[src/rtl/lfsr_pkg.sv]
// ----------------------------------------------------------------------------
// lfsr_pkg
// Shared definitions for the LFSR random-number generator:
//   - state_e       : draw FSM states (IDLE / DRAW / OUT)
//   - DEFAULT_TAPS  : maximal-length feedback mask for an 8-bit LFSR
//   - DEFAULT_SEED  : 8-bit reset / fallback seed (nonzero)
// ----------------------------------------------------------------------------
package lfsr_pkg;

    typedef enum logic [1:0] {
        IDLE = 2'd0,
        DRAW = 2'd1,
        OUT  = 2'd2
    } state_e;

    localparam logic [7:0] DEFAULT_TAPS = 8'hB8;
    localparam logic [7:0] DEFAULT_SEED = 8'h93;

endpackage

[src/rtl/lfsr_core.sv]
// ----------------------------------------------------------------------------
// lfsr_core
// Fibonacci-style shift register: shifts left, feedback bit is the parity of
// the tapped state bits. A seed load has priority over a step, and a zero
// seed is replaced by SEED so the register can never reach the all-zero
// lock-up state.
//
// Ports
//   clk      in   clock, rising edge
//   rst_n    in   asynchronous active-low reset (state <- SEED)
//   step_i   in   advance one step
//   load_i   in   load seed_i (overrides step_i)
//   seed_i   in   WIDTH  seed value to load
//   state_o  out  WIDTH  current register state
// ----------------------------------------------------------------------------
module lfsr_core #(
    parameter int               WIDTH = 8,
    parameter logic [WIDTH-1:0] SEED  = lfsr_pkg::DEFAULT_SEED,
    parameter logic [WIDTH-1:0] TAPS  = lfsr_pkg::DEFAULT_TAPS
) (
    input  logic             clk,
    input  logic             rst_n,
    input  logic             step_i,
    input  logic             load_i,
    input  logic [WIDTH-1:0] seed_i,
    output logic [WIDTH-1:0] state_o
);

    logic [WIDTH-1:0] lfsr_q;
    logic [WIDTH-1:0] lfsr_d;

    always_comb begin
        lfsr_d = lfsr_q;
        if (load_i) begin
            lfsr_d = (seed_i == '0) ? SEED : seed_i;
        end else if (step_i) begin
            lfsr_d = {lfsr_q[WIDTH-2:0], ^(lfsr_q & TAPS)};
        end
    end

    always_ff @(posedge clk or negedge rst_n) begin
        if (!rst_n) begin
            lfsr_q <= SEED;
        end else begin
            lfsr_q <= lfsr_d;
        end
    end

    assign state_o = lfsr_q;

endmodule

[src/rtl/lfsr_rng.sv]
// ----------------------------------------------------------------------------
// lfsr_rng
// LFSR random-number generator with a bounded-draw engine. In IDLE the LFSR
// free-runs while en is high. A req in IDLE latches range_in and starts a
// draw: every DRAW cycle the low bits of the LFSR (masked to the smallest
// all-ones value covering range-1) are tested and accepted if below the
// range (rejection sampling). The accepted value is presented in OUT until
// the consumer takes it with rnd_ready.
//
// State | meaning
// ------+--------------------------------------------------------------
// IDLE  | waiting for req; LFSR steps when en=1
// DRAW  | testing one masked candidate per cycle; LFSR steps every cycle
// OUT   | rnd_out/rnd_valid held until rnd_ready; LFSR frozen
//
// Ports
//   clk        in   clock, rising edge
//   rst_n      in   asynchronous active-low reset
//   en         in   free-run step enable (IDLE only)
//   seed_we    in   load seed_in (zero loads SEED)
//   seed_in    in   WIDTH  seed value
//   lfsr_q     out  WIDTH  current LFSR state
//   req        in   start a bounded draw (sampled in IDLE only)
//   range_in   in   WIDTH  exclusive upper bound, 0 = full range
//   rnd_valid  out  draw result available
//   rnd_ready  in   consumer accepts the result
//   rnd_out    out  WIDTH  draw result
//   busy       out  high in DRAW or OUT
// ----------------------------------------------------------------------------
module lfsr_rng
    import lfsr_pkg::*;
#(
    parameter int               WIDTH = 8,
    parameter logic [WIDTH-1:0] SEED  = DEFAULT_SEED,
    parameter logic [WIDTH-1:0] TAPS  = DEFAULT_TAPS
) (
    input  logic             clk,
    input  logic             rst_n,
    input  logic             en,
    input  logic             seed_we,
    input  logic [WIDTH-1:0] seed_in,
    output logic [WIDTH-1:0] lfsr_q,
    input  logic             req,
    input  logic [WIDTH-1:0] range_in,
    output logic             rnd_valid,
    input  logic             rnd_ready,
    output logic [WIDTH-1:0] rnd_out,
    output logic             busy
);

    localparam logic [WIDTH-1:0] ONE = {{(WIDTH-1){1'b0}}, 1'b1};

    state_e           state_q, state_d;
    logic [WIDTH-1:0] range_q, range_d;
    logic [WIDTH-1:0] mask_q,  mask_d;
    logic [WIDTH-1:0] out_q,   out_d;

    logic             step;
    logic [WIDTH-1:0] cand;
    logic             accept;

    // Smallest all-ones value >= r-1: smear the highest set bit of r-1
    // downwards. A full-range draw (r==0) uses every bit; ranges above
    // 2^(WIDTH-1) fall out naturally because r-1 has its top bit set.
    function automatic logic [WIDTH-1:0] calc_mask(input logic [WIDTH-1:0] r);
        logic [WIDTH-1:0] m;
        if (r == '0) begin
            m = '1;
        end else begin
            m = r - ONE;
            for (int i = 0; i < WIDTH; i++) begin
                m = m | (m >> 1);
            end
        end
        return m;
    endfunction

    assign step = ((state_q == IDLE) && en) || (state_q == DRAW);

    lfsr_core #(
        .WIDTH (WIDTH),
        .SEED  (SEED),
        .TAPS  (TAPS)
    ) u_core (
        .clk     (clk),
        .rst_n   (rst_n),
        .step_i  (step),
        .load_i  (seed_we),
        .seed_i  (seed_in),
        .state_o (lfsr_q)
    );

    assign cand   = lfsr_q & mask_q;
    assign accept = (range_q == '0) || (cand < range_q);

    always_comb begin
        state_d = state_q;
        range_d = range_q;
        mask_d  = mask_q;
        out_d   = out_q;
        case (state_q)
            IDLE: begin
                if (req) begin
                    range_d = range_in;
                    mask_d  = calc_mask(range_in);
                    state_d = DRAW;
                end
            end
            DRAW: begin
                if (accept) begin
                    out_d   = cand;
                    state_d = OUT;
                end
            end
            OUT: begin
                if (rnd_ready) begin
                    state_d = IDLE;
                end
            end
            default: begin
                state_d = IDLE;
            end
        endcase
    end

    always_ff @(posedge clk or negedge rst_n) begin
        if (!rst_n) begin
            state_q <= IDLE;
            range_q <= '0;
            mask_q  <= '0;
            out_q   <= '0;
        end else begin
            state_q <= state_d;
            range_q <= range_d;
            mask_q  <= mask_d;
            out_q   <= out_d;
        end
    end

    assign rnd_valid = (state_q == OUT);
    assign busy      = (state_q != IDLE);
    assign rnd_out   = out_q;

endmodule

[config.mk]
export PLATFORM = asap7
export DESIGN_NAME = lfsr_rng
export DESIGN_NICKNAME = d
export VERILOG_FILES = /design/src/rtl/lfsr_pkg.sv /design/src/rtl/lfsr_core.sv /design/src/rtl/lfsr_rng.sv
export SDC_FILE = /design/constraint.sdc
export NUM_CORES = 1
export LEC_CHECK = 0
export BUFFER_PORTS_ARGS = -buffer_cell BUFx2_ASAP7_75t_R
export CORE_ASPECT_RATIO = 1.1
export CORE_UTILIZATION = 30
export CORNER = BC
export CTS_CLUSTER_DIAMETER = 20
export DETAILED_ROUTE_END_ITERATION = 10
export PLACE_DENSITY = 0.57
export SLEW_MARGIN = 20
export SYNTH_ARGS = -nofsm -noshare
export SYNTH_HDL_FRONTEND = slang
export SYNTH_SLANG_ARGS = --single-unit
[constraint.sdc]
# times in ps, capacitances in fF
create_clock -name clk -period 260 [get_ports clk]
set_input_delay 39 -clock clk [delete_from_list [all_inputs] [get_ports clk]]
set_output_delay 39 -clock clk [all_outputs]
set_load 1 [all_outputs]
[asap7_excerpts/config.mk]
# Some lines of asap7/config.mk
# The design's config.mk overrides what is set with ?=.
export DONT_USE_CELLS          = *x1p*_ASAP7* *xp*_ASAP7*
export DONT_USE_CELLS          += SDF* ICG*
export MIN_ROUTING_LAYER       ?= M2
export MIN_CLK_ROUTING_LAYER   ?= M4
export MAX_ROUTING_LAYER       ?= M7
[asap7_excerpts/tech.lef]
# Some lines of asap7/lef/asap7_tech_1x_201209.lef
LAYER M2
  TYPE ROUTING ;
  DIRECTION HORIZONTAL ;
  WIDTH 0.018 ;
  PITCH 0.045 0.036 ;
END M2
LAYER M3
  TYPE ROUTING ;
  DIRECTION VERTICAL ;
  PITCH 0.036 ;
  WIDTH 0.018 ;
END M3
LAYER M4
  TYPE ROUTING ;
  DIRECTION HORIZONTAL ;
  PITCH 0.048 ;
  WIDTH 0.024 ;
END M4
LAYER M5
  TYPE ROUTING ;
  DIRECTION VERTICAL ;
  PITCH 0.048 ;
  WIDTH 0.024 ;
END M5
LAYER M6
  TYPE ROUTING ;
  DIRECTION HORIZONTAL ;
  PITCH 0.064 ;
  WIDTH 0.032 ;
END M6
LAYER M7
  TYPE ROUTING ;
  DIRECTION VERTICAL ;
  PITCH 0.064 ;
  WIDTH 0.032 ;
  TYPE ROUTING ;
  DIRECTION VERTICAL ;
END M7
# Some lines of asap7/lef/asap7sc7p5t_28_R_1x_220121a.lef
SITE asap7sc7p5t
  CLASS CORE ;
  SIZE 0.054 BY 0.270 ;
END asap7sc7p5t
[asap7_excerpts/setRC.tcl]
# Some lines of asap7/setRC.tcl
# Resistance in kohm and capacitance in fF, per um of wire. Final timing uses extracted values instead.
set_layer_rc -layer M2 -resistance 4.62311E-02 -capacitance 1.84542E-01
set_layer_rc -layer M3 -resistance 3.63251E-02 -capacitance 1.53955E-01
set_layer_rc -layer M4 -resistance 2.03083E-02 -capacitance 1.89434E-01
set_layer_rc -layer M5 -resistance 1.93005E-02 -capacitance 1.71593E-01
set_layer_rc -layer M6 -resistance 1.18619E-02 -capacitance 1.76146E-01
set_layer_rc -layer M7 -resistance 1.25311E-02 -capacitance 1.47030E-01
set_wire_rc -signal -resistance 3.23151E-02 -capacitance 1.73323E-01
set_wire_rc -clock -resistance 5.13971E-02 -capacitance 1.44549E-01
[asap7_excerpts/cells.lib]
/* Excerpt of the cell library that the flow read, with its values unchanged. Cells: for some kinds
   of gate, the type with the most instances after synthesis of the first run. Some cells of the
   worst setup path after layout of the first run are included. Delay tables are given for some arcs
   of that path. Where several tables fit an arc's edges, the slowest sets its delay; tables that
   set no delay on this path are left out. Further tables are examples, with their first few index
   points only. Units and nominal conditions, the same in each file, are given once. Other cells,
   attributes and tables are omitted. */
/* asap7/lib/NLDM/asap7sc7p5t_AO_RVT_FF_nldm_211120.lib.gz */
library (asap7sc7p5t_AO_RVT_FF_nldm_211120) {
  delay_model : table_lookup;
  capacitive_load_unit (1,ff);
  leakage_power_unit : "1pW";
  time_unit : "1ps";
  voltage_unit : "1V";
  input_threshold_pct_fall : 50;
  input_threshold_pct_rise : 50;
  nom_temperature : 0;
  nom_voltage : 0.77;
  output_threshold_pct_fall : 50;
  output_threshold_pct_rise : 50;
  slew_lower_threshold_pct_fall : 10;
  slew_lower_threshold_pct_rise : 10;
  slew_upper_threshold_pct_fall : 90;
  slew_upper_threshold_pct_rise : 90;
  operating_conditions (PVT_0P77V_0C) {
    process : 1;
    temperature : 0;
    voltage : 0.77;
  }
  lu_table_template (delay_template_7x7_x1) {
    variable_1 : input_net_transition;
    variable_2 : total_output_net_capacitance;
  }
  cell (AO21x1_ASAP7_75t_R) {
    area : 0.08748;
    leakage_power () {
      value : 82.0151;
    }
    pin (Y) {
      direction : output;
      function : "(A1 * A2) + (B)";
      max_capacitance : 46.08;
    }
    pin (A1) {
      direction : input;
      capacitance : 0.620008;
    }
    pin (A2) {
      direction : input;
      capacitance : 0.634173;
    }
    pin (B) {
      direction : input;
      capacitance : 0.634463;
    }
  }
  cell (AO22x1_ASAP7_75t_R) {
    area : 0.13122;
    pin (Y) {
      direction : output;
      function : "(A1 * A2) + (B1 * B2)";
      max_capacitance : 46.08;
      timing () {
        related_pin : "B1";
        timing_sense : positive_unate;
        timing_type : combinational;
        when : "(!A1 * A2 * B2)";
        cell_fall (delay_template_7x7_x1) {
          index_1 ("5, 10, 20, 40, 80, 160, 320");
          index_2 ("0.72, 1.44, 2.88, 5.76, 11.52, 23.04, 46.08");
          values ( \
            "17.9028, 20.2715, 24.2617, 31.3879, 44.9181, 71.6076, 124.848", \
            "19.3033, 21.6672, 25.6709, 32.7941, 46.324, 73.0184, 126.269", \
            "22.463, 24.8038, 28.7521, 35.8788, 49.4147, 76.1011, 129.35", \
            "27.6652, 30.0832, 34.1575, 41.3251, 54.7311, 81.4161, 134.656", \
            "34.9541, 37.4638, 41.6523, 48.8804, 62.475, 89.286, 142.565", \
            "45.3248, 48.0885, 52.4411, 59.8622, 73.4862, 100.277, 153.65", \
            "60.9065, 64.1218, 68.9325, 76.4782, 90.3115, 116.981, 170.229" \
          );
        }
      }
    }
    pin (A1) {
      direction : input;
      capacitance : 0.415121;
    }
    pin (A2) {
      direction : input;
      capacitance : 0.451093;
    }
    pin (B1) {
      direction : input;
      capacitance : 0.439486;
    }
    pin (B2) {
      direction : input;
      capacitance : 0.466129;
    }
  }
}
/* asap7/lib/NLDM/asap7sc7p5t_INVBUF_RVT_FF_nldm_220122.lib.gz */
library (asap7sc7p5t_INVBUF_RVT_FF_nldm_211120) {
  cell (INVx1_ASAP7_75t_R) {
    area : 0.04374;
    leakage_power () {
      value : 32.6162;
    }
    pin (Y) {
      direction : output;
      function : "!A";
      max_capacitance : 46.08;
    }
    pin (A) {
      direction : input;
      capacitance : 0.683716;
    }
  }
}
/* asap7/lib/NLDM/asap7sc7p5t_OA_RVT_FF_nldm_211120.lib.gz */
library (asap7sc7p5t_OA_RVT_FF_nldm_211120) {
  lu_table_template (delay_template_7x7_x1) {
    variable_1 : input_net_transition;
    variable_2 : total_output_net_capacitance;
  }
  cell (OA21x2_ASAP7_75t_R) {
    area : 0.10206;
    pin (Y) {
      direction : output;
      function : "(A1 * B) + (A2 * B)";
      max_capacitance : 92.16;
      timing () {
        related_pin : "A2";
        timing_sense : positive_unate;
        timing_type : combinational;
        cell_rise (delay_template_7x7_x1) {
          index_1 ("5, 10, 20, 40, 80, 160, 320");
          index_2 ("1.44, 2.88, 5.76, 11.52, 23.04, 46.08, 92.16");
          values ( \
            "15.2143, 17.7537, 22.1247, 30.0631, 45.4002, 75.8248, 136.576", \
            "16.5926, 19.1316, 23.4977, 31.4478, 46.7988, 77.2226, 137.975", \
            "19.3188, 21.8512, 26.2193, 34.1652, 49.5141, 79.9477, 140.704", \
            "23.0486, 25.6471, 30.0836, 38.1596, 53.4996, 83.9296, 144.691", \
            "27.9889, 30.6304, 35.08, 43.1209, 58.5988, 89.0958, 149.844", \
            "34.1235, 36.9987, 41.5767, 49.6588, 64.9275, 95.4723, 156.282", \
            "41.4966, 44.7201, 49.645, 57.9895, 73.3779, 103.632, 164.604" \
          );
        }
      }
    }
    pin (A1) {
      direction : input;
      capacitance : 0.618357;
    }
    pin (A2) {
      direction : input;
      capacitance : 0.64849;
    }
    pin (B) {
      direction : input;
      capacitance : 0.636321;
    }
  }
}
/* asap7/lib/NLDM/asap7sc7p5t_SIMPLE_RVT_FF_nldm_211120.lib.gz */
library (asap7sc7p5t_SIMPLE_RVT_FF_nldm_250407) {
  lu_table_template (delay_template_7x7) {
    variable_1 : input_net_transition;
    variable_2 : total_output_net_capacitance;
  }
  cell (NOR2x1_ASAP7_75t_R) {
    area : 0.08748;
    cell_leakage_power : 45.8729;
    leakage_power () {
      value : 45.8729;
    }
    pin (Y) {
      direction : output;
      function : "(!A * !B)";
      max_capacitance : 46.08;
      timing () {
        related_pin : "A";
        timing_sense : negative_unate;
        timing_type : combinational;
        cell_fall (delay_template_7x7) {
          index_1 ("5, 10, 20, 40, 80, 160, 320");
          index_2 ("0.72, 1.44, 2.88, 5.76, 11.52, 23.04, 46.08");
          values ( \
            "6.96654, 8.75091, 12.1944, 18.948, 32.341, 59.0431, 112.399", \
            "8.47459, 10.2766, 13.7406, 20.5226, 33.9263, 60.629, 113.963", \
            "10.7685, 13.0528, 16.8839, 23.7075, 37.1277, 63.8568, 117.242", \
            "13.8616, 16.8677, 21.8466, 29.9675, 43.6113, 70.3589, 123.718", \
            "18.0619, 21.9238, 28.4973, 39.1519, 55.9191, 83.3349, 136.721", \
            "23.8376, 28.8276, 37.3514, 51.4132, 73.4674, 107.691, 162.808", \
            "31.9482, 38.4618, 49.5851, 67.7862, 96.8577, 141.957, 211.3" \
          );
        }
      }
    }
    pin (A) {
      direction : input;
      capacitance : 1.08944;
    }
    pin (B) {
      direction : input;
      capacitance : 1.10419;
    }
  }
  cell (OR3x1_ASAP7_75t_R) {
    area : 0.08748;
    cell_leakage_power : 72.8067;
    leakage_power () {
      value : 72.8067;
    }
    pin (Y) {
      direction : output;
      function : "(A) + (B) + (C)";
      max_capacitance : 46.08;
    }
    pin (A) {
      direction : input;
      capacitance : 0.653695;
    }
    pin (B) {
      direction : input;
      capacitance : 0.613187;
    }
    pin (C) {
      direction : input;
      capacitance : 0.646268;
    }
  }
}
/* asap7/lib/NLDM/asap7sc7p5t_SEQ_RVT_FF_nldm_220123.lib */
library (asap7sc7p5t_SEQ_RVT_FF_nldm_220123) {
  power_lut_template (passive_power_template_7x1) {
    variable_1 : input_transition_time;
  }
  cell (DFFASRHQNx1_ASAP7_75t_R) {
    area : 0.37908;
    leakage_power () {
      value : 190.671;
    }
    pin (QN) {
      direction : output;
      function : "IQN";
      max_capacitance : 46.08;
    }
    pin (CLK) {
      direction : input;
      capacitance : 0.503152;
      internal_power () {
        when : "(!D * !RESETN * !SETN * !QN)";
        rise_power (passive_power_template_7x1) {
          index_1 ("5, 10");
          values ( \
            "0.3345, 0.32966" \
          );
        }
      }
    }
    pin (D) {
      direction : input;
      capacitance : 0.623429;
    }
    pin (RESETN) {
      direction : input;
      capacitance : 0.802909;
    }
    pin (SETN) {
      direction : input;
      capacitance : 1.16446;
    }
    ff (IQN,IQNN) {
      clear : "!SETN";
      clocked_on : "CLK";
      next_state : "!D";
      preset : "!RESETN";
    }
  }
}
# Yosys cells after proc, flatten, opt, wreduce, memory -nomap -nowiden
# Index checks and enable logic that the tools add are counted.
[classes]
reduce_logical = 13
n_bitwise = 9
order_cmp = 1
eq_ne = 5
add_sub_neg = 1
muxes = 8
[ops]
columns = ["op", "n"]
rows = [
  ["8-bit by 7-bit bitwise OR with 8-bit output", 8],
  ["8-bit 2-to-1 mux", 4],
  ["8-bit zero test", 3],
  ["8-bit bitwise AND", 1],
  ["8-bit less-than comparator", 1],
  ["8-bit XOR reduction", 1],
  ["8-bit by 1-bit subtractor with 8-bit output, second input constant", 1],
  ["2-bit 2-to-1 mux", 3],
  ["2-bit one-hot mux with 3 select lines", 1],
  ["2-bit inequality test, second input constant", 2],
  ["2-bit AND reduction", 2],
  ["2-bit nonzero test", 2],
  ["3-bit AND reduction", 1],
  ["2-bit by 1-bit == test with 1-bit output, second input constant", 1],
  ["2-bit == test, second input constant", 1],
  ["2-bit zero test", 1],
  ["1-bit logical OR", 2],
  ["2-bit by 1-bit inequality test with 1-bit output, second input constant", 1],
  ["1-bit logical AND", 1],
]
[totals]
in_bits = 22
regBits = 34

# Longest topological paths before layout
# Gate-level depths: netlist of the first run.
[depth]
ltp_word = 10
mapped_depth = 7
mapped_depth_nobuf = 6

# Modules after synthesis
# Synthesis of the first run repeated with hierarchy kept, for this count alone.
[unflattened]
cells_unflattened = 220
hier_area_um2 = 30.574
[by_module_without_submodules]
columns = ["mod", "n_inst", "seq_area_each_um2", "area_each_um2", "cells_each"]
rows = [
  ["lfsr_rng", 1, 9.856, 22.861, 164],
  ["lfsr_core", 1, 3.033, 7.713, 56],
]

# Worst setup path before layout of the first run
# Ideal clock, no wire load.
[synth_timing]
kind = "register -> register"
start = "reg u_core.lfsr_q[5] (netlist: u_core.state_o[5])"
end = "reg state_q[0]"
arrival_time_ps = 197.4
path_buffers = 1
stages_incl_launch_ff = 8
setup_slack_ps = 48.0
t_required_ps = 245.4
synth_period_minus_slack_ps = 212.0
cell_sequence = "DFFASRHQNx1 -> NOR2x1 -> OA222x2 -> AND4x1 -> OA21x2 -> BUFx2 -> OA211x2 -> OR2x2"
[synth_between]
elab_chain_cells = 5
[synth_rtl]
columns = ["element", "line_no", "text"]
rows = [
  ["from (decl)", "lfsr_core.sv:29", "logic [WIDTH-1:0] lfsr_q;"],
  ["from (signal assigned)", "lfsr_core.sv:45", "lfsr_q <= lfsr_d;"],
  ["8-bit bitwise AND", "lfsr_rng.sv:93", "assign cand = lfsr_q & mask_q;"],
  ["8-bit less-than comparator", "lfsr_rng.sv:94", "assign accept = (range_q == '0) || (cand < range_q);"],
  ["1-bit logical OR", "lfsr_rng.sv:94", ""],
  ["2-bit inequality test (no line)", "--", ""],
  ["3-bit AND reduction (no line)", "--", ""],
  ["to (signal assigned)", "lfsr_rng.sv:133", "state_q <= state_d;"],
  ["to (decl)", "lfsr_rng.sv:53", "state_e state_q, state_d;"],
]
# Every way passes these cells.
# A chain may end at the register's enable or synchronous reset.

# Worst setup path after layout of the first run
[layout_timing]
start = "reg u_core.lfsr_q[5] (netlist: u_core.state_o[5])"
end = "reg out_q[5] (netlist: rnd_out[5])"
[layout_between]
elab_chain_cells = 4
[layout_rtl]
columns = ["element", "line_no", "text"]
rows = [
  ["8-bit bitwise AND (*)", "lfsr_rng.sv:93", ""],
  ["8-bit less-than comparator", "lfsr_rng.sv:94", ""],
  ["1-bit logical OR", "lfsr_rng.sv:94", ""],
  ["2-bit AND reduction (no line)", "--", ""],
  ["to (signal assigned)", "lfsr_rng.sv:136", "out_q <= out_d;"],
  ["to (decl)", "lfsr_rng.sv:56", "logic [WIDTH-1:0] out_q, out_d;"],
]
# Every way passes the cells marked *; elsewhere a longest branch is shown, timed or not.

# The excerpt's cells in the synthesized netlist of the first run
[synth_cells_by_type]
columns = ["lib_cell", "n", "area_um2"]
rows = [
  ["DFFASRHQNx1", 34, 12.889],
  ["INVx1", 25, 1.094],
  ["OR3x1", 21, 1.837],
  ["AO21x1", 20, 1.750],
  ["NOR2x1", 19, 1.662],
  ["OA21x2", 14, 1.429],
  ["AO22x1", 4, 0.525],
  ["types not in the excerpt (21)", 94, 10.119],
  ["total", 231, 31.303],
]

# Cell delays on the worst setup path of the routed design of the first run
# Loads are pin plus wire capacitance. Wire resistance can move a delay away from a plain table lookup.
[layout_path_start]
kind = "register -> register"
launch_clock_arrival_ps = 38.2
[layout_arcs]
columns = ["lib_cell", "arc", "edges", "wire_delay_in_ps", "input_transition_ps", "load_fF", "cell_delay_ps"]
rows = [
  ["DFFASRHQNx1", "CLK->QN", "rise->rise", 0.0, 24.7, 4.93, 58.2],
  ["NOR2x1", "A->Y", "rise->fall", 0.4, 40.7, 4.64, 26.5],
  ["OA222x2", "C1->Y", "fall->fall", 1.0, 34.9, 1.31, 31.6],
  ["AO22x1", "B1->Y", "fall->fall", 0.1, 9.8, 3.14, 26.1],
  ["AOI21x1", "A2->Y", "fall->rise", 0.4, 20.2, 6.41, 25.5],
  ["OA21x2", "A2->Y", "rise->rise", 1.1, 51.1, 0.60, 22.9],
  ["OA211x2", "C->Y", "rise->rise", 0.0, 7.3, 0.68, 19.0],
]
[layout_path_end]
arrival_time_ps = 251.0
t_required_ps = 286.5
setup_slack_ps = 35.5

==> impl_metrics.ini, run 1 <==
[run_status]
status = completed

[drt]
num_vias = 2342
drcViolationCount = 0
drtAntennaViolNets = 0
post_drt_via_cell_ratio = 6.18
wl_um = 654
dr.pass1.iters = 3
detailedRoute.firstIterationViolations = 87
routed_wire_length_per_instance_um = 1.73

[global_routing]
groute.usage.overall = 0.0553
grt_first_pass_wirelength_um = 1080
grt_start_max_net_pins = 35
global_route.overflow_total = 0
first_global_vias = 2281

[power_and_ir_drop]
power-per-cell-area_nw_per_um2 = 31200
largest_voltage_drop_on_the_vdd_net_mv = 7.07
total_power_uw = 1180
leakage_uw = 0.0184

[placement]
numPortBuffers = 39
post-place-cells = 371
detailed_place_hpwl_um = 515
place.gp.congestion = 0.531

[synth]
postSynthAreaPerCell_um2 = 0.136
synth_compound_gate_area_share = 0.259
ys_async_sr_fraction = 1.00
synth_simple_gate_area_share = 0.220
yosys.area_share.adder = 0
post_synth_design_cell_area_um2 = 31.3
ys_types = 28
synth-xor-area-share = 0.0410
gate_count_after_technology_mapping = 231
synthesis.yosys.warnings = 1
largest_family_of_logic_cells_by_synthesized_area = compound AO/OA/AOI/OAI gates
portion_of_the_post_synthesis_area_used_by_sequential_elements = 0.412
synth.ff_latch_count = 34
synthFlopType = DFFASRHQNx1

[finish]
layout-drive-gt1-share = 0.352
flow.area_growth_from_synthesis_pct = 21.4
finish.cell_count_without_fillers = 379
nets = 322
insertedDiodeCount = 0

[timing]
worst_slew_margin_rel = 0.598
rsz0062_at_grt = no
fmaxAchievable_mhz = 4460
worst-slew-pin-transition_ps = 129
timing_hold_violations_final = 0
final_cycle_utilization_of_the_critical_path = 0.863
number_of_endpoints_failing_setup_at_the_final_stage = 0
timing.final.crit_period_ps = 224
skew_ps = 2.97
setup_tns_ps = 0
final_max_slew_viol_count = 0

[clock_network]
clock_tree_from_tritoncts = done
clkSlewWorstSetupHoldPaths_ps = 25
cts_root_buf = BUFx2
cts-resized-gates = 0
clock_latency_late_sink_ps = 38
cts_buffers = 5
clock_sinks = 34
hold_buffers = 0
cts_post_setup_buffers_inserted = 0
cts_max_path_buffers = 2
cts.htree.levels = 2

[floorplanning]
core_region_area_um2 = 102
pin_count = 40
start_util = 0.308
design.die.area_um2 = 149
die_width_um = 11.7
placementRows = 39
die_y_um = 12.7

[setup_path]
timing.reg2reg.worst_path_depth = 6
worst_setup_path_end_kind = flop
critPathRequiredTime_ps = 287
timing.setup.critical_path_class = reg -> reg
timing.critical_path.fanout_max = 8
cp_data_arrival_time_ps = 251
timing.critical_path.from_type = flop

[run]
drv_cap = 0

[worst_hold_path]
min_path_type = in -> async
## report_power, final
part | switching [uW] | internal, uW | total, uW
combinational | 293 | 344 | 637
sequential | 81.4 | 315 | 396
clock | 71.8 | 80.0 | 152
total | 446 | 738 | 1180
## flip-flops by register name, summed over array words and instances (netlist names)
name	flops
range_q	8
mask_q	8
u_core.state_o	8
state_q	2
rnd_out	8
## cells in the final DEF (no fill, tap or decap)
cell type and instances:
INVx2 1, INVx1 25, OA222x2 1, XOR2x2 3
NAND2x1 11, OR4x1 2, DFFASRHQNx1 34, OAI21x1 2
OR2x2 11, OR3x4 1, AO221x1 1, INVx3 1
AND2x2 3, OR3x1 21, AO32x1 2, BUFx12 2
XNOR2x2 5, AND3x1 1, AO22x1 4, NOR2x1 19
OA211x2 18, TIEHIx1 34, BUFx2 44, BUFx3 2
AOI22x1 4, OR5x1 4, AND4x1 3, AOI21x1 8
OA21x2 14, AO21x1 20
## worst max-delay path, cell delays in order, from the launching register on
cell         delay, ps
DFFASRHQNx1         58
NOR2x1              27
OA222x2             32
AO22x1              26
AOI21x1             25
OA21x2              23
OA211x2             19
## per-stage QoR
stage                      util  cell area [um2]  hold WS [ps]  setup slack [ps]
final                     0.373             38.0          12.5              35.5
after global routing      0.373             38.0          14.1              26.2
after global placement    0.364             37.1          40.2              41.4
after detailed placement  0.364             37.1          40.5              39.3
after CTS                 0.373             38.0          15.5              35.4
after floorplan               -             32.7          13.2              48.0
## cell families after synthesis
group | Yosys count
AND/OR/NAND/NOR | 76
AO/OA/AOI/OAI | 74
buffers and inverters | 38
flip-flops | 34
XOR/XNOR | 8
other | 1
## synthesized netlist by cell type, types with 4 or more instances
| cell | number | area (um2) |
|---|---|---|
| NAND2x1 | 11 | 0.962 |
| AOI21x1 | 8 | 0.933 |
| AO21x1 | 20 | 1.75 |
| OR5x1 | 4 | 0.467 |
| AOI22x1 | 4 | 0.583 |
| OA21x2 | 14 | 1.43 |
| OR2x2 | 11 | 0.962 |
| INVx1 | 25 | 1.09 |
| AO22x1 | 4 | 0.525 |
| XNOR2x2 | 5 | 0.802 |
| BUFx2 | 11 | 0.802 |
| NOR2x1 | 19 | 1.66 |
| OR3x1 | 21 | 1.84 |
| DFFASRHQNx1 | 34 | 12.9 |
| OA211x2 | 18 | 2.10 |
## per-layer routing
layer  routed length (um)  track usage  vias up
M1                      -            -      911
M7                      0            0        -
M3                    323        0.108      105
M5                     33       0.0244        2
M2                    255        0.123     1290
M6                      0            0        0
M4                     41       0.0168       34
## layout make-up
cell class              count  area, um2
clock buffers               7      0.831
inverters                  26       1.15
well taps                  78       2.27
flip-flops and latches     34       12.9
repair buffers             41       3.02
multi-input cells         158       16.3
clock inverters             1     0.0729
fillers                   538       63.8
tie cells                  34       1.49
## worst paths after layout
check	startpoint	to	slack, ps
worst min register to register	mask_q[2]	mask_q[2]	40
min in group clk	range_in[6]	range_q[6]	16
worst max-delay path	u_core.state_o[5]	rnd_out[5]	36
worst max register to register	u_core.state_o[5]	rnd_out[5]	36
max in group asynchronous	rst_n	u_core.state_o[7]	185
worst min-delay path	rst_n	state_q[1]	13
(Power assumes the default switching activity.)
==> run 2: changes to the inputs <==
--- a/config.mk
+++ b/config.mk
@@ -6,12 +6,14 @@
 export NUM_CORES = 1
 export LEC_CHECK = 0
 export BUFFER_PORTS_ARGS = -buffer_cell BUFx2_ASAP7_75t_R
+export CELL_PAD_IN_SITES_DETAIL_PLACEMENT = 0
+export CELL_PAD_IN_SITES_GLOBAL_PLACEMENT = 1
 export CORE_ASPECT_RATIO = 1.1
 export CORE_UTILIZATION = 30
 export CORNER = BC
 export CTS_CLUSTER_DIAMETER = 20
 export DETAILED_ROUTE_END_ITERATION = 10
-export PLACE_DENSITY = 0.57
+export PLACE_DENSITY = 0.66
 export SLEW_MARGIN = 20
 export SYNTH_ARGS = -nofsm -noshare
 export SYNTH_HDL_FRONTEND = slang
==> run 2 against run 1 <==
Critical endpoint is now rnd_out[4]; largest cell class unchanged; critical path depth stayed put; clock skew grew 1.2 ps; hold slack improved by 2.0 ps; sequential cell count unchanged; clock power down 3%; register-to-register slack about the same; count of clock-buffer cells in the layout up 1; final cell count rose by 0.26%.
==> impl_metrics.ini, run 2 (same netlist as run 1, synthesis figures left out) <==
[worst_hold_path]
min_path_type = in -> async

[drt]
drcViolationCount = 0
routed_wire_length_per_instance_um = 1.79
detailedRoute.firstIterationViolations = 60
post_drt_via_cell_ratio = 6.30
wl_um = 682
num_vias = 2393
dr.pass1.iters = 5
drtAntennaViolNets = 0

[finish]
insertedDiodeCount = 0
nets = 323
final_common_cell = BUFx2
flow.area_growth_from_synthesis_pct = 21.6
multiInputGateArea_um2 = 16.3
post-route-util = 0.374
layout-drive-gt1-share = 0.354
fillers = 543
regArea_um2 = 12.9
final_instance_area_um2 = 38.1
final_cell_mix = BUFx2 (44), DFFASRHQNx1 (34), TIEHIx1 (34), INVx1 (25), OR3x1 (21)

[power_and_ir_drop]
leakage_uw = 0.0184
largest_voltage_drop_on_the_vdd_net_mv = 5.99
power-per-cell-area_nw_per_um2 = 31200

[clock_network]
cts_max_path_buffers = 2
cts_buffers = 5
clock_latency_late_sink_ps = 39
clkSlewWorstSetupHoldPaths_ps = 26
clock_sinks = 34
cts_root_buf = BUFx2
clock_tree_from_tritoncts = done
cts.htree.levels = 2
cts-resized-gates = 0
cts_post_setup_buffers_inserted = 0
hold_buffers = 0

[setup_path]
timing.critical_path.from_type = flop
timing.setup.critical_path_class = reg -> reg
worst_setup_path_end_kind = flop
critPathRequiredTime_ps = 286
cp_data_arrival_time_ps = 252
timing.critical_path.fanout_max = 8

[floorplanning]
die_width_um = 11.7
placementRows = 39
start_util = 0.308
pin_count = 40
design.die.area_um2 = 149
die_y_um = 12.7
core_region_area_um2 = 102

[timing]
setup_tns_ps = 0
worst-slew-pin-transition_ps = 124
rsz0062_at_grt = no
worst_slew_margin_rel = 0.613
timing_hold_violations_final = 0
final_max_slew_viol_count = 0
fmaxAchievable_mhz = 4430
number_of_endpoints_failing_setup_at_the_final_stage = 0
skew_ps = 4.20
final_cycle_utilization_of_the_critical_path = 0.869
timing.final.crit_period_ps = 226
finalWorstSetupSlack_ps = 34.2

[global_routing]
global_route.overflow_total = 0
grt_start_max_net_pins = 35
grt_first_pass_wirelength_um = 1090
groute.usage.overall = 0.0568
first_global_vias = 2240

[placement]
placed_cell_area_um2 = 37.2
numPortBuffers = 39
place.gp.congestion = 0.515
detailed_place_hpwl_um = 523
placement.setup.worst_slack_ps = 39.0

[run]
drv_cap = 0

[run_status]
status = completed
-- run 2: changes by cell type in the layout (fill, tap and decap cells not counted), sizes merged --
cell / delta
BUF: +2
INV: -1
-- run 2: cell type report --
type | count | share of cell area
multi-input cells | 158 | 0.427
clock buffers | 8 | 0.0234
well taps | 78 | 0.0597
flip-flops and latches | 34 | 0.339
inverters | 26 | 0.0303
tie cells | 34 | 0.0391
repair buffers | 42 | 0.0816
-- run 2: report_power, final --
| group | internal (uW) | switching (uW) | total [uW] |
|---|---|---|---|
| Clock | 77.6 | 69.5 | 147 |
| Sequential | 314 | 73.3 | 388 |
| Combinational | 348 | 305 | 653 |
| Total | 740 | 447 | 1190 |
-- run 2: layer usage --
metal  routed length [um]  global-route usage  vias to the layer above
M7                      0                   0                        -
M6                      0                   0                        0
M2                    275               0.128                     1345
M1                      -                   -                      913
M5                     37              0.0257                        0
M3                    332               0.112                       97
M4                     36              0.0141                       38
-- run 2: worst paths after layout --
check / from / slack (ps) / to / cells after the start
worst min-delay path: rst_n / 14 / rnd_out[0] / 1
worst max-delay path: u_core.state_o[5] / 34 / rnd_out[4] / 6
max in group asynchronous: rst_n / 188 / u_core.state_o[4] / 1
worst min register to register: mask_q[2] / 40 / mask_q[2] / 1
worst max register to register: u_core.state_o[5] / 34 / rnd_out[4] / 6
min in group clk: range_in[6] / 15 / range_q[6] / 2
-- run 2: worst max-delay path, stage by stage (launching register included) --
cell and delay (ps):
DFFASRHQNx1 58, NOR2x1 27, OA222x2 32, AO22x1 26
AOI21x1 26, OA21x2 23, OA211x2 19
-- run 2: metrics by stage --
stage / hold WS, ps / std cells / power, uW
5_1_grt: 14.4 / 380 / 1230
4_1_cts: 15.6 / 380 / 1190
2_1_floorplan: 13.2 / 264 / 927
6_report: 14.5 / 380 / 1190
3_3_place_gp: 39.3 / 372 / 1050
3_5_place_dp: 39.3 / 372 / 1050
==> run 3: changes to the inputs <==
--- a/config.mk
+++ b/config.mk
@@ -7,13 +7,13 @@
 export LEC_CHECK = 0
 export BUFFER_PORTS_ARGS = -buffer_cell BUFx2_ASAP7_75t_R
 export CELL_PAD_IN_SITES_DETAIL_PLACEMENT = 0
-export CELL_PAD_IN_SITES_GLOBAL_PLACEMENT = 1
+export CELL_PAD_IN_SITES_GLOBAL_PLACEMENT = 2
 export CORE_ASPECT_RATIO = 1.1
 export CORE_UTILIZATION = 30
 export CORNER = BC
 export CTS_CLUSTER_DIAMETER = 20
 export DETAILED_ROUTE_END_ITERATION = 10
-export PLACE_DENSITY = 0.66
+export PLACE_DENSITY = 0.75
 export SLEW_MARGIN = 20
 export SYNTH_ARGS = -nofsm -noshare
 export SYNTH_HDL_FRONTEND = slang
==> run 3 against run 2 <==
Design area is 1.0% lower; clock power decreased by 29%; die area unchanged; highest routed layer unchanged; combinational power shrank 3.5%; count of clock-buffer cells in the layout fell by 1; clock skew is 0.19 ps higher; sequential share of layout area grew 0.35 points; non-clock buffer count down 1; via count is 0.92% lower; maximum frequency shrank 0.49%.
==> impl_metrics.ini, run 3 (same netlist as run 1, synthesis figures left out) <==
[run_status]
status = completed

[placement]
place.gp.congestion = 0.540
detailed_place_hpwl_um = 525
numPortBuffers = 39
placement.setup.worst_slack_ps = 36.1

[global_routing]
global_route.overflow_total = 0
groute.usage.overall = 0.0559
first_global_vias = 2234
grt_first_pass_wirelength_um = 1090
grt_start_max_net_pins = 35

[setup_path]
critical_path.max_stage_delay_ps = 58
cp_slowest_cell = DFFASRHQNx1
rrSetupSlack_ps = 33
cpLargestDelayFamily = compound AO/OA/AOI/OAI gates
timing.critical_path.from_type = flop
timing.critical_path.fanout_max = 8
crit-reg2reg-capture = rnd_out[4]
timing.reg2reg.worst_path_depth = 6
cp.buffers_inverters = 0
worst_setup_path_end_kind = flop
critPathRequiredTime_ps = 284
cp_data_arrival_time_ps = 251
cp.depth = 6
timing.critical_path.cells = NOR2x1, OA222x2, AO22x1, AOI21x1, OA21x2, OA211x2
timing.setup.critical_path_class = reg -> reg
cp-startpoint = u_core.state_o[5]
r2r_start = u_core.state_o[5]

[finish]
insertedDiodeCount = 0
nets = 322
flow.area_growth_from_synthesis_pct = 20.4
fillers = 535
final_cell_mix = BUFx2 (46), DFFASRHQNx1 (34), TIEHIx1 (34), INVx1 (25), OR3x1 (21)
final_common_cell = BUFx2
layout-drive-gt1-share = 0.352

[power_and_ir_drop]
leakage_uw = 0.0180
largest_voltage_drop_on_the_vdd_net_mv = 5.36
power-per-cell-area_nw_per_um2 = 30100

[drt]
routed_wire_length_per_instance_um = 1.73
routedLengthm2_um = 257
m4RoutedLength_um = 47
detailedRoute.firstIterationViolations = 58
routed-wl-m3_um = 325
drcViolationCount = 0
num_vias = 2371
post_drt_via_cell_ratio = 6.26
drtAntennaViolNets = 0
dr.pass1.iters = 4
maxUsedRoutingLayer = M5
wl_um = 656

[clock_network]
clock_sinks = 34
cts-resized-gates = 0
clkSlewWorstSetupHoldPaths_ps = 24
cts_buffers = 5
hold_buffers = 0
cts_root_buf = BUFx2
cts_post_setup_buffers_inserted = 0
cts.htree.levels = 2
clock_latency_late_sink_ps = 39
cts_max_path_buffers = 2
clock_tree_from_tritoncts = done

[floorplanning]
start_util = 0.308
die_y_um = 12.7
design.die.area_um2 = 149
placementRows = 39
core_region_area_um2 = 102
pin_count = 40
die_width_um = 11.7

[timing]
setup_tns_ps = 0
timing.final.crit_period_ps = 227
worst-slew-pin-transition_ps = 122
timing_hold_violations_final = 0
final_max_slew_viol_count = 0
skew_ps = 4.38
number_of_endpoints_failing_setup_at_the_final_stage = 0
final_cycle_utilization_of_the_critical_path = 0.873
finalWorstSetupSlack_ps = 33.0
worst_slew_margin_rel = 0.618
rsz0062_at_grt = no
fmaxAchievable_mhz = 4410

[worst_hold_path]
min_path_type = in -> async

[run]
drv_cap = 0
run 3: changes by cell type in the layout (fill, tap and decap cells not counted), sizes merged:
cell and change:
BUF -2, INV +1
run 3: where the power goes:
| part | total (uW) | internal [uW] | switching (uW) |
|---|---|---|---|
| Clock | 104 | 37.7 | 66.7 |
| Sequential | 400 | 315 | 85.1 |
| Combinational | 630 | 344 | 286 |
run 3: how the worst max path moves through the flow:
stage	end	slack (ps)
after floorplan	state_q[0]	48
after global placement	rnd_out[4]	38
after detailed placement	rnd_out[6]	36
after CTS	rnd_out[4]	31
after global routing	rnd_out[7]	22
final	rnd_out[4]	33
run 3: area by class of cell:
type	instances	area, um2	share of cell area
Clock inverter	1	0.0729	0.00193
Sequential cell	34	12.9	0.342
Clock buffer	7	0.510	0.0135
Tap cell	78	2.27	0.0604
Inverter	26	1.15	0.0306
Tie cell	34	1.49	0.0395
Timing Repair Buffer	41	3.02	0.0801
Multi-Input combinational cell	158	16.3	0.432
run 3: metrics by stage:
stage	util	hold slack (ps)	instances	total power (uW)	area [um2]
final	0.370	15.6	379	1130	37.7
after global placement	0.364	38.9	371	1040	37.1
after detailed placement	0.364	39.0	371	1040	37.1
after global routing	0.370	16.1	379	1190	37.7
after CTS	0.370	16.2	379	1150	37.7
after floorplan	-	13.2	264	927	32.7
run 3: per-layer routing:
| metal | global-route usage | up-vias |
|---|---|---|
| M7 | 0 | - |
| M6 | 0 | 0 |
| M5 | 0.0192 | 0 |
| M4 | 0.0192 | 29 |
| M3 | 0.114 | 109 |
| M2 | 0.121 | 1322 |
| M1 | - | 911 |
